==> src/rtl/clk_divider_pkg.sv <==
// Shared widths and divisor helpers for the clk_divider front end.
// Both divider paths import this package so their widths always match.
package clk_divider_pkg;

  localparam int DIV_W = 12;
  localparam int PWM_W = 5;

  // Odd paths always get LSB=1 and even paths LSB=0, whatever the port carries.
  function automatic logic [DIV_W-1:0] force_lsb(input logic [DIV_W-1:0] d,
                                                 input logic             odd);
    logic [DIV_W-1:0] r;
    if (odd) r = d | DIV_W'(1);
    else     r = d & ~DIV_W'(1);
    return r;
  endfunction

endpackage

==> src/rtl/clk_div_core.sv <==
// One 50%-duty divider path: period counter, divisor capture at period start,
// high-phase decode, optional half-cycle negedge stage and rising-edge counter.
module clk_div_core
  import clk_divider_pkg::*;
#(
  parameter bit ODD_MODE = 1'b0
) (
  input  logic             clk_in,
  input  logic             rst,
  input  logic [DIV_W-1:0] div,
  output logic             clk_div,
  output logic [PWM_W-1:0] pwm_cnt
);

  logic [DIV_W-1:0] cnt;
  logic [DIV_W-1:0] cnt_next;
  logic [DIV_W-1:0] n_act;
  logic [DIV_W-1:0] n_use;
  logic [DIV_W-1:0] half;
  logic             valid;
  logic             qp;
  logic             qp_next;
  logic             qn;

  // The port is only looked at when cnt==0, so a divisor change lands at the
  // next period boundary; invalid ratios keep cnt parked at 0 and re-sample.
  always_comb begin
    n_use    = (cnt == '0) ? force_lsb(div, ODD_MODE) : n_act;
    valid    = (n_use >= DIV_W'(2));
    half     = n_use >> 1;
    cnt_next = '0;
    if (valid && (cnt != n_use - DIV_W'(1))) cnt_next = cnt + DIV_W'(1);
    qp_next  = valid && (cnt_next != '0) && (cnt_next <= half);
  end

  always_ff @(posedge clk_in or posedge rst) begin
    if (rst) begin
      cnt     <= '0;
      n_act   <= '0;
      qp      <= 1'b0;
      pwm_cnt <= '0;
    end else begin
      cnt   <= cnt_next;
      n_act <= n_use;
      qp    <= qp_next;
      if (qp_next && !qp) pwm_cnt <= pwm_cnt + PWM_W'(1);
    end
  end

  // Odd ratios stretch the high phase by half a cycle via a negedge copy of qp.
  generate
    if (ODD_MODE) begin : g_odd
      always_ff @(negedge clk_in or posedge rst) begin
        if (rst) qn <= 1'b0;
        else     qn <= qp;
      end
    end else begin : g_even
      assign qn = 1'b0;
    end
  endgenerate

  assign clk_div = qp | qn;

endmodule

==> src/rtl/clk_divider.sv <==
// Odd- and even-ratio 50%-duty clock dividers sharing clk_in, each with a
// rising-edge counter that serves as a PWM timebase.
module clk_divider
  import clk_divider_pkg::*;
(
  input  logic             clk_in,
  input  logic             rst,
  input  logic [DIV_W-1:0] clk_divider_odd,
  input  logic [DIV_W-1:0] clk_divider_even,
  output logic             Clk_Odd,
  output logic             Clk_Even,
  output logic [PWM_W-1:0] pwm_clk_odd,
  output logic [PWM_W-1:0] pwm_clk_even
);

  clk_div_core #(.ODD_MODE(1'b1)) u_odd (
    .clk_in  (clk_in),
    .rst     (rst),
    .div     (clk_divider_odd),
    .clk_div (Clk_Odd),
    .pwm_cnt (pwm_clk_odd)
  );

  clk_div_core #(.ODD_MODE(1'b0)) u_even (
    .clk_in  (clk_in),
    .rst     (rst),
    .div     (clk_divider_even),
    .clk_div (Clk_Even),
    .pwm_cnt (pwm_clk_even)
  );

endmodule

==> config.mk <==
export PLATFORM = asap7
export DESIGN_NAME = clk_divider
export DESIGN_NICKNAME = d
export VERILOG_FILES = /design/src/rtl/clk_divider_pkg.sv /design/src/rtl/clk_div_core.sv /design/src/rtl/clk_divider.sv
export SDC_FILE = /design/constraint.sdc
export NUM_CORES = 1
export LEC_CHECK = 0
export ABC_CLOCK_PERIOD_IN_PS = 559
export BUFFER_PORTS_ARGS = -buffer_cell BUFx2_ASAP7_75t_R
export CAP_MARGIN = 30
export CORE_MARGIN = 1.2
export CORE_UTILIZATION = 62
export CORNER = BC
export CTS_CLUSTER_DIAMETER = 30
export DETAILED_ROUTE_END_ITERATION = 10
export PLACE_DENSITY = 0.93
export SYNTH_ARGS = -nofsm -noshare
export SYNTH_HDL_FRONTEND = slang
export SYNTH_SLANG_ARGS = --single-unit
==> constraint.sdc <==
# times in ps, capacitances in fF
create_clock -name clk_in -period 559 [get_ports clk_in]
set_clock_uncertainty 15 [all_clocks]
set_input_delay 27.95 -clock clk_in [delete_from_list [all_inputs] [get_ports clk_in]]
set_output_delay 27.95 -clock clk_in [all_outputs]
set_load 1 [all_outputs]
==> impl_metrics.py, run 1 <==
metrics = {
    "clock_network": {
        "cts_sinks": 61,
        "cts_buffers": 9,
        "clockBufferDepth": 2,
        "insertion_delay_ps": 48,
        "cts_setup_buffers": 0,
        "tritoncts": "built",
        "clk_pin_slew_ps": 17,
        "htreeDepth": 3,
        "root_buffer": "BUFx4",
    },
    "yosys": {
        "synthFlopType": "DFFASRHQNx1",
        "ys_ff_latch": 61,
        "synth_top_area_cell": "DFFASRHQNx1",
        "synthArstFlopShare_pct": 100,
        "ys_warn_count": 1,
        "synthTopCellsByArea": "DFFASRHQNx1 (29%), XNOR2x2 (7.8%), AND4x1 (5.5%)",
        "syn_avg_cell_area_sq_um": 0.133,
        "syn_area_sq_um": 80.2,
        "ys_seq_area_share_pct": 28.8,
        "netlist.area_leader.share_pct": 28.8,
        "synth.distinct_cells": 52,
        "synth_most_common_cell": "INVx1",
        "ys_top_cells_by_count": "INVx1 (68), DFFASRHQNx1 (61), AND4x1 (43)",
        "postSynthCellCount": 601,
    },
    "global_routing": {
        "grt_max_degree": 61,
        "grt_pass1_vias": 5696,
        "grtUsageTotal_pct": 11.1,
        "gr-total-overflow": 0,
        "grt-busiest-layer": "M2",
        "grt.m2_usage_pct": 24.9,
        "m4_usage_pct": 3.01,
        "grt_pass1_wl_mm": 2.76,
        "m3_usage_pct": 23.2,
    },
    "finish": {
        "fillers": 562,
        "insertedDiodeCount": 0,
        "drive_above_1_share_pct": 33.7,
        "fin_area_sq_um": 88.8,
        "syn_to_final_growth_pct": 10.8,
        "multiInputGateArea_sq_um": 49.3,
        "nets": 734,
        "final-seq-area_sq_um": 23.1,
    },
    "die": {
        "io_pins": 38,
        "fp.dieW_microns": 13.8,
        "core_region_area_sq_um": 125,
        "dieArea_sq_um": 190,
        "dieHeight_microns": 13.8,
        "start_util_pct": 64.2,
        "rows": 41,
    },
    "power": {
        "p_comb_share_pct": 52.8,
        "p_per_area_mw_per_mm2": 7910,
        "ir_drop_mv": 4.17,
        "pwr-share-clk_pct": 19.9,
        "internal-power_mw": 0.414,
        "p_switching_mw": 0.288,
        "p_leak_nw": 54.6,
        "power_mw": 0.703,
        "p_seq_share_pct": 27.3,
        "switching_share_pct": 41.0,
    },
    "placed_design": {
        "dp_hpwl_mm": 1.31,
        "io_buffers": 35,
        "place_area_sq_um": 86.2,
        "gp_congestion": 0.605,
    },
    "worst_setup_path": {
        "worstPathCellList": "AND4x1 -> NAND3x1 -> BUFx3 -> AO21x2 -> INVx2 -> XNOR2x1 -> AND2x2 -> OR5x1 -> OR4x1 -> BUFx6f -> AND2x4 -> XNOR2x2 -> AND5x1 -> AND3x1 -> AO211x2 -> AND4x1 -> XNOR2x1",
        "required_ps": 578,
        "arrival_ps": 556,
        "cp-start-kind": "flip-flop",
        "cp-endpoint": "u_odd.pwm_cnt[0]$_DFFE_PP0P_",
        "end_kind": "flip-flop",
        "crit_start": "u_odd.cnt[3]$_DFF_PP0_",
        "r2r_slack_ps": 22,
        "path_buf_inv": 3,
        "reg2regPathDepth": 17,
        "critical_path_class": "reg2reg",
        "critPathMaxFanout": 14,
        "cp_num_cells": 17,
        "r2r_start": "u_odd.cnt[3]$_DFF_PP0_",
        "critPathTopFamily": "simple AND/OR/NAND/NOR gates",
        "crit_path_max_incr_delay_ps": 58,
        "cp_slowest_cell": "DFFASRHQNx1",
        "r2r_end": "u_odd.pwm_cnt[0]$_DFFE_PP0P_",
    },
    "timing": {
        "clock.fmax_mhz": 1860,
        "fin_hold_ws_ps": 1.02,
        "rsz0062_at_grt": "no",
        "finalMaxSlewViolations": 0,
        "hold_viol": 0,
        "finalCriticalPeriod_ps": 537,
        "tightest_slew_ps": 104,
        "post-route-period-util_pct": 96.1,
        "setup_tns_ps": 0,
        "finalSetupViolations": 0,
        "relSlewSlack_pct": 67.4,
    },
    "route": {
        "wire_per_inst_microns": 2.19,
        "drc": 0,
        "ant_nets": 0,
        "drt_iter0_markers": 148,
        "num_vias": 6236,
        "dr.pass1.iters": 4,
        "drt-total-wl_mm": 1.74,
        "avgViaCountPerCell": 7.84,
    },
    "min_path": {
        "hp-class": "in2reg",
    },
    "run": {
        "cap_violations": 0,
    },
    "status": {
        "status": "finished clean",
    },
}
[worst reg2reg max path, stage by stage (launching register included)]
cell         delay (ps)
DFFASRHQNx1          58
AND4x1               24
NAND3x1              42
BUFx3                34
AO21x2               26
INVx2                13
XNOR2x1              16
AND2x2               15
OR5x1                41
OR4x1                53
BUFx6f               27
AND2x4               21
XNOR2x2              20
AND5x1               31
AND3x1               20
AO211x2              23
AND4x1               28
XNOR2x1              17
[logic make-up after synthesis]
kind of cell    after synthesis  synth area share, %
simple gates                248                 31.0
compound gates              123                 19.4
buf+inv                     112                 9.59
flops                        61                 28.8
xor+xnor                     53                 10.7
fa+ha+maj                     3                0.491
other cells                   1               0.0546
[flip-flops by register name, indices dropped and copies added, names as in the netlist]
signal / cells
u_odd.qn: 1
u_odd.cnt: 12
u_odd.n_act: 12
u_odd.qp: 1
u_even.cnt: 12
u_even.n_act: 12
u_odd.pwm_cnt: 5
u_even.pwm_cnt: 5
u_even.qp: 1
[layout make-up]
cell class / count / area share (%)
clock inverter: 7 / 0.575
sequential: 61 / 26.0
timing repair buffer: 72 / 6.73
clock buffer: 10 / 1.53
tie: 61 / 3.00
multi-input combinational: 427 / 55.5
tap: 82 / 2.69
inverter: 75 / 3.92
[what timing repair did]
action                                 CTS  global route
resized for setup                        0             0
hold buffers                             5             2
endpoints found under the hold margin    5             7
[power groups by stage]
stage,Combinational (mW),Sequential [mW],Clock (mW)
finish,0.371,0.192,0.140
global route,0.381,0.193,0.146
CTS,0.364,0.191,0.140
detailed placement,0.361,0.195,0.000979
global placement,0.352,0.194,0.000979
floorplan,0.314,0.198,0.000979
[through the flow]
stage | setup slack [ps] | utilization [%] | cells
final | 21.9 | 71.1 | 795
after CTS | 30.2 | 70.7 | 792
after detailed placement | 35.2 | 69.0 | 771
after global routing | 12.3 | 71.1 | 795
after floorplan | 91.9 | - | 661
after global placement | 43.5 | 69.0 | 771
[worst min-delay path by stage]
stage	start	cells past startpoint	endpoint	slack [ps]
3_3_place_gp	u_odd.pwm_cnt[0]$_DFFE_PP0P_	1	u_odd.pwm_cnt[0]$_DFFE_PP0P_	24
4_1_cts	clk_divider_even[5]	3	u_even.n_act[5]$_DFF_PP0_	0.4
5_1_grt	clk_divider_even[2]	3	u_even.n_act[2]$_DFF_PP0_	0.4
2_1_floorplan	u_odd.pwm_cnt[0]$_DFFE_PP0P_	1	u_odd.pwm_cnt[0]$_DFFE_PP0P_	23
6_report	clk_divider_even[5]	3	u_even.n_act[5]$_DFF_PP0_	1
3_5_place_dp	u_even.pwm_cnt[4]$_DFFE_PP0P_	1	u_even.pwm_cnt[4]$_DFFE_PP0P_	25
[routing by layer]
| layer | vias up | wire length [microns] |
|---|---|---|
| M1 | 2260 | - |
| M2 | 3378 | 549 |
| M3 | 547 | 896 |
| M4 | 51 | 253 |
| M5 | 0 | 42 |
| M6 | 0 | 0 |
| M7 | - | 0 |
[layout by cell type (no fill, tap or decap), types with 22 or more instances in the layout]
master	synthesis	routed
BUFx2	8	42
AND4x1	43	43
NOR2x1	22	22
XNOR2x2	39	39
TIEHIx1	1	61
AO21x1	35	35
AND2x2	30	30
NAND2x1	28	28
INVx1	68	67
AND3x1	37	37
BUFx3	8	28
DFFASRHQNx1	61	61
No activity file was read; power rests on OpenSTA's default activity.
==> inputs of run 2 (changes only) <==
- SYNTH_HIERARCHICAL: default -> 1
- SYNTH_MINIMUM_KEEP_SIZE: default -> 0
==> impl_metrics.py, run 2 <==
metrics = {
    "route": {
        "avgViaCountPerCell": 7.72,
        "wl_m3_microns": 817,
        "num_vias": 6064,
        "wl_m2_microns": 552,
        "drt-total-wl_mm": 1.61,
        "dr.pass1.iters": 6,
        "drt_iter0_markers": 128,
        "wire_per_inst_microns": 2.06,
        "ant_nets": 0,
        "wl_m4_microns": 204,
        "drc": 0,
    },
    "clock_network": {
        "cts_buffers": 9,
        "cts_setup_buffers": 0,
        "clk_pin_slew_ps": 17,
        "clockBufferDepth": 2,
        "tritoncts": "built",
        "htreeDepth": 3,
        "cts_sinks": 61,
        "root_buffer": "BUFx4",
        "insertion_delay_ps": 48,
    },
    "yosys": {
        "syn_area_sq_um": 80.9,
        "netlist.area_leader.share_pct": 28.6,
        "ys_ff_latch": 61,
        "synthFlopType": "DFFASRHQNx1",
        "ys_warn_count": 34,
        "ys_top_cells_by_count": "INVx1 (67), DFFASRHQNx1 (61), NOR2x1 (46)",
        "postSynthCellCount": 608,
        "synthTopCellsByArea": "DFFASRHQNx1 (29%), XNOR2x2 (6.3%), AND4x1 (5.4%)",
        "synth.distinct_cells": 48,
        "syn_avg_cell_area_sq_um": 0.133,
        "synth_most_common_cell": "INVx1",
        "synth_top_area_cell": "DFFASRHQNx1",
        "ys_seq_area_share_pct": 28.6,
        "synthArstFlopShare_pct": 100,
    },
    "die": {
        "dieHeight_microns": 13.8,
        "fp.dieW_microns": 13.8,
        "io_pins": 38,
        "core_region_area_sq_um": 126,
        "start_util_pct": 64.4,
        "rows": 41,
        "dieArea_sq_um": 191,
    },
    "power": {
        "power_mw": 0.814,
        "p_leak_nw": 52.9,
        "p_per_area_mw_per_mm2": 9250,
        "internal-power_mw": 0.464,
        "pwr-share-clk_pct": 17.3,
        "ir_drop_mv": 4.43,
        "p_switching_mw": 0.350,
        "switching_share_pct": 43.0,
        "p_comb_share_pct": 56.9,
        "p_seq_share_pct": 25.8,
    },
    "finish": {
        "syn_to_final_growth_pct": 8.72,
        "nets": 724,
        "final_cell_mix": "INVx1 (67), DFFASRHQNx1 (61), TIEHIx1 (61), BUFx2 (48), NOR2x1 (46)",
        "mostFrequentLayoutCell": "INVx1",
        "insertedDiodeCount": 0,
        "drive_above_1_share_pct": 34.0,
    },
    "worst_setup_path": {
        "arrival_ps": 542,
        "end_kind": "flip-flop",
        "r2r_end": "u_odd/pwm_cnt[4]$_DFFE_PP0P_",
        "r2r_slack_ps": 35,
        "crit_start": "u_odd/cnt[7]$_DFF_PP0_",
        "r2r_start": "u_odd/cnt[7]$_DFF_PP0_",
        "critPathMaxFanout": 24,
        "required_ps": 577,
        "cp-start-kind": "flip-flop",
        "critical_path_class": "reg2reg",
        "reg2regPathDepth": 14,
    },
    "placed_design": {
        "dp_hpwl_mm": 1.20,
        "gp_congestion": 0.620,
        "io_buffers": 35,
    },
    "min_path": {
        "whs_path_depth": 4,
        "hp-class": "in2reg",
        "hold_end": "u_even/n_act[7]$_DFF_PP0_",
        "min_from": "clk_divider_even[7]",
    },
    "timing": {
        "post-route-period-util_pct": 93.7,
        "relSlewSlack_pct": 69.5,
        "rsz0062_at_grt": "no",
        "finalMaxSlewViolations": 0,
        "hold_viol": 0,
        "finalCriticalPeriod_ps": 524,
        "clock.fmax_mhz": 1910,
        "setup_tns_ps": 0,
        "tightest_slew_ps": 97.5,
        "fin_hold_ws_ps": 3.80,
        "finalSetupViolations": 0,
    },
    "global_routing": {
        "grt_pass1_wl_mm": 2.58,
        "grt_pass1_vias": 5497,
        "gr-total-overflow": 0,
        "grt_max_degree": 32,
        "grtUsageTotal_pct": 10.2,
    },
    "status": {
        "status": "finished clean",
    },
    "run": {
        "cap_violations": 0,
    },
}
[run 2: worst max-delay path by stage]
stage	slack (ps)	endpoint	cells past startpoint
after floorplan	119	u_odd/pwm_cnt[1]$_DFFE_PP0P_	15
after global placement	58	u_even/pwm_cnt[4]$_DFFE_PP0P_	15
after detailed placement	50	u_odd/pwm_cnt[4]$_DFFE_PP0P_	14
after CTS	47	u_odd/pwm_cnt[4]$_DFFE_PP0P_	14
after global routing	25	u_odd/pwm_cnt[4]$_DFFE_PP0P_	14
final	35	u_odd/pwm_cnt[4]$_DFFE_PP0P_	14
[run 2: layout make-up]
| class | count | area [sq um] |
|---|---|---|
| clock buffer | 12 | 1.53 |
| clock inverter | 5 | 0.365 |
| fill | 568 | 37.6 |
| inverter | 70 | 3.12 |
| multi-input combinational | 436 | 50.2 |
| sequential | 61 | 23.1 |
| tap | 82 | 2.39 |
| tie | 61 | 2.67 |
| timing repair buffer | 58 | 4.55 |
[run 2: repair_timing]
item                                   in CTS  in global routing
endpoints found under the hold margin      40                  7
resized for setup                           0                  0
hold buffers                               12                  1
[run 2: routing by layer]
layer	GRT usage, %	part of all wire [%]
M2	23.6	34
M3	20.8	51
M4	2.69	13
M5	2.53	2.4
M6	0	0
M7	0	0
[run 2: per-stage QoR]
stage	cells	util (%)	setup slack [ps]	instance area (sq um)
final	785	70.1	35.2	87.9
after CTS	783	69.8	47.2	87.7
after detailed placement	755	67.7	50.4	84.9
after floorplan	667	-	119	83.5
after global routing	785	70.1	25.3	87.9
after global placement	755	67.7	57.6	84.9
[run 2: cells by family after synthesis]
group	count (synthesis)	synth area share (%)
compound gates	143	21.7
xor+xnor	52	10.5
fa+ha+maj	4	0.649
buf+inv	109	9.25
flops	61	28.6
other cells	2	0.108
simple gates	237	29.2
[run 2: worst max-delay path: stages (launching register included)]
cell and delay (ps):
DFFASRHQNx1 56, AND4x1 64, NAND3x2 43, AO21x1 36, INVx2 13, XNOR2x2 30
XNOR2x1 16, OR5x1 44, OA31x2 36, AND2x2 27, XNOR2x2 21, OA211x2 19
AO32x2 30, AND4x1 28, XNOR2x1 17
[run 2: power by group through the flow]
stage	Combinational [mW]	Sequential, mW	Clock, mW
3_5_place_dp	0.454	0.213	0.000979
5_1_grt	0.476	0.211	0.147
4_1_cts	0.458	0.210	0.141
6_report	0.463	0.210	0.141
2_1_floorplan	0.452	0.204	0.000979
3_3_place_gp	0.445	0.212	0.000979
==> inputs of run 3 (changes only) <==
- BUFFER_PORTS_ARGS: -buffer_cell BUFx2_ASAP7_75t_R -> -buffer_cell BUFx4_ASAP7_75t_R
- RECOVER_POWER: default -> 100
==> impl_metrics.py, run 3 (synthesis gave the netlist of run 2 again) <==
metrics = {
    "route": {
        "wire_per_inst_microns": 2.01,
        "wl_m2_microns": 548,
        "drc": 0,
        "drt_iter0_markers": 205,
        "drt-total-wl_mm": 1.56,
        "top_layer": "M5",
        "wl_m3_microns": 786,
        "num_vias": 5886,
        "wl_m4_microns": 192,
        "ant_nets": 0,
        "dr.pass1.iters": 4,
        "avgViaCountPerCell": 7.59,
    },
    "worst_setup_path": {
        "worstPathCellList": "AND4x1 -> NAND3x1 -> BUFx2 -> AO21x2 -> XNOR2x2 -> OR5x1 -> AND4x1 -> AO31x2 -> BUFx3 -> NOR2x1 -> OA22x2 -> OA211x2 -> OAI22x1 -> AND4x1 -> XNOR2x1",
        "r2r_start": "u_even/cnt[0]$_DFF_PP0_",
        "required_ps": 576,
        "reg2regPathDepth": 15,
        "r2r_end": "u_even/pwm_cnt[4]$_DFFE_PP0P_",
        "critical_path_class": "reg2reg",
        "crit_top_cell": "AND4x1",
        "arrival_ps": 554,
        "cp_num_cells": 15,
        "r2r_slack_ps": 22,
        "crit_start": "u_even/cnt[0]$_DFF_PP0_",
        "cp_slowest_cell": "DFFASRHQNx1",
        "critPathMaxFanout": 21,
        "critPathTopFamily": "simple AND/OR/NAND/NOR gates",
        "path_buf_inv": 2,
        "cp-start-kind": "flip-flop",
        "crit_path_max_incr_delay_ps": 67,
        "end_kind": "flip-flop",
    },
    "finish": {
        "nets": 714,
        "insertedDiodeCount": 0,
        "final_cell_mix": "INVx1 (69), DFFASRHQNx1 (61), TIEHIx1 (61), NOR2x1 (47), AND4x1 (46)",
        "fillers": 605,
        "drive_above_1_share_pct": 31.5,
        "syn_to_final_growth_pct": 8.18,
        "mostFrequentLayoutCell": "INVx1",
    },
    "power": {
        "internal-power_mw": 0.444,
        "p_leak_nw": 53.1,
        "p_comb_share_pct": 58.6,
        "p_switching_mw": 0.343,
        "switching_share_pct": 43.6,
        "pwr-share-clk_pct": 14.7,
        "power_mw": 0.786,
        "p_per_area_mw_per_mm2": 8990,
        "p_seq_share_pct": 26.7,
        "ir_drop_mv": 4.05,
    },
    "global_routing": {
        "grt_max_degree": 32,
        "gr-total-overflow": 0,
        "grt_pass1_vias": 5286,
        "grtUsageTotal_pct": 9.79,
        "grt_pass1_wl_mm": 2.52,
    },
    "die": {
        "start_util_pct": 64.4,
        "dieArea_sq_um": 191,
        "dieHeight_microns": 13.8,
        "core_region_area_sq_um": 126,
        "fp.dieW_microns": 13.8,
        "rows": 41,
        "io_pins": 38,
    },
    "status": {
        "status": "finished clean",
    },
    "clock_network": {
        "clockBufferDepth": 2,
        "clk_pin_slew_ps": 17,
        "tritoncts": "built",
        "root_buffer": "BUFx4",
        "ctsResizeCount": 0,
        "insertion_delay_ps": 46,
        "cts_sinks": 61,
        "cts_setup_buffers": 0,
        "cts_buffers": 9,
        "htreeDepth": 3,
    },
    "timing": {
        "hold_viol": 0,
        "relSlewSlack_pct": 64.3,
        "clock.fmax_mhz": 1860,
        "finalCriticalPeriod_ps": 537,
        "post-route-period-util_pct": 96.1,
        "setup_tns_ps": 0,
        "finalMaxSlewViolations": 0,
        "finalSetupViolations": 0,
        "rsz0062_at_grt": "no",
        "tightest_slew_ps": 114,
    },
    "placed_design": {
        "dp_hpwl_mm": 1.19,
        "io_buffers": 35,
        "gp_congestion": 0.602,
    },
    "run": {
        "cap_violations": 0,
    },
    "min_path": {
        "hp-class": "in2async",
    },
}
-- run 3: worst max-delay path by stage --
stage / endpoint / slack [ps]
floorplan: u_odd/pwm_cnt[1]$_DFFE_PP0P_ / 119
global placement: u_odd/pwm_cnt[4]$_DFFE_PP0P_ / 54
detailed placement: u_odd/pwm_cnt[4]$_DFFE_PP0P_ / 49
CTS: u_odd/pwm_cnt[4]$_DFFE_PP0P_ / 45
global route: u_even/pwm_cnt[4]$_DFFE_PP0P_ / 12
finish: u_even/pwm_cnt[4]$_DFFE_PP0P_ / 22
-- run 3: layout make-up --
| type | instances | area [sq um] | share of cell area [%] |
|---|---|---|---|
| Tie cell | 61 | 2.67 | 3.05 |
| Clock buffer | 11 | 1.15 | 1.32 |
| Multi-Input combinational cell | 436 | 50.0 | 57.2 |
| Clock inverter | 6 | 0.379 | 0.433 |
| Timing Repair Buffer | 48 | 4.67 | 5.33 |
| Inverter | 70 | 3.11 | 3.55 |
| Sequential cell | 61 | 23.1 | 26.4 |
| Tap cell | 82 | 2.39 | 2.73 |
-- run 3: worst min-delay path: cells and delay by family --
kind / cells / cell delay (ps)
buffers and inverters: 3 / 61
-- run 3: per-stage QoR --
| step | cells | util, % | hold WS (ps) | cell area, sq um | worst slack, ps |
|---|---|---|---|---|---|
| final | 775 | 69.7 | 1.30 | 87.5 | 21.6 |
| after global routing | 775 | 69.7 | 1.04 | 87.5 | 12.2 |
| after CTS | 773 | 69.8 | 0.376 | 87.6 | 44.8 |
| after detailed placement | 755 | 68.5 | 24.5 | 86.0 | 48.7 |
| after global placement | 755 | 68.5 | 24.3 | 86.0 | 53.8 |
| after floorplan | 667 | - | 23.2 | 83.5 | 119 |
-- run 3: timing repair --
| action | in CTS | in global routing |
|---|---|---|
| endpoints found under the hold margin | 17 | 1 |
| endpoints found under the setup margin | 0 | 0 |
| hold buffers | 2 | 1 |
-- run 3: power groups by stage --
stage	clock (mW)	sequential (mW)	combinational [mW]
global placement	0.000979	0.212	0.451
detailed placement	0.000979	0.213	0.459
floorplan	0.000979	0.204	0.452
global route	0.121	0.211	0.476
finish	0.115	0.210	0.461
CTS	0.116	0.209	0.461
-- run 3: layer usage --
| metal | up-vias | track usage [%] |
|---|---|---|
| M7 | - | 0 |
| M6 | 0 | 0 |
| M5 | 0 | 2.29 |
| M4 | 38 | 1.70 |
| M3 | 446 | 19.7 |
| M2 | 3195 | 24.0 |
| M1 | 2207 | - |
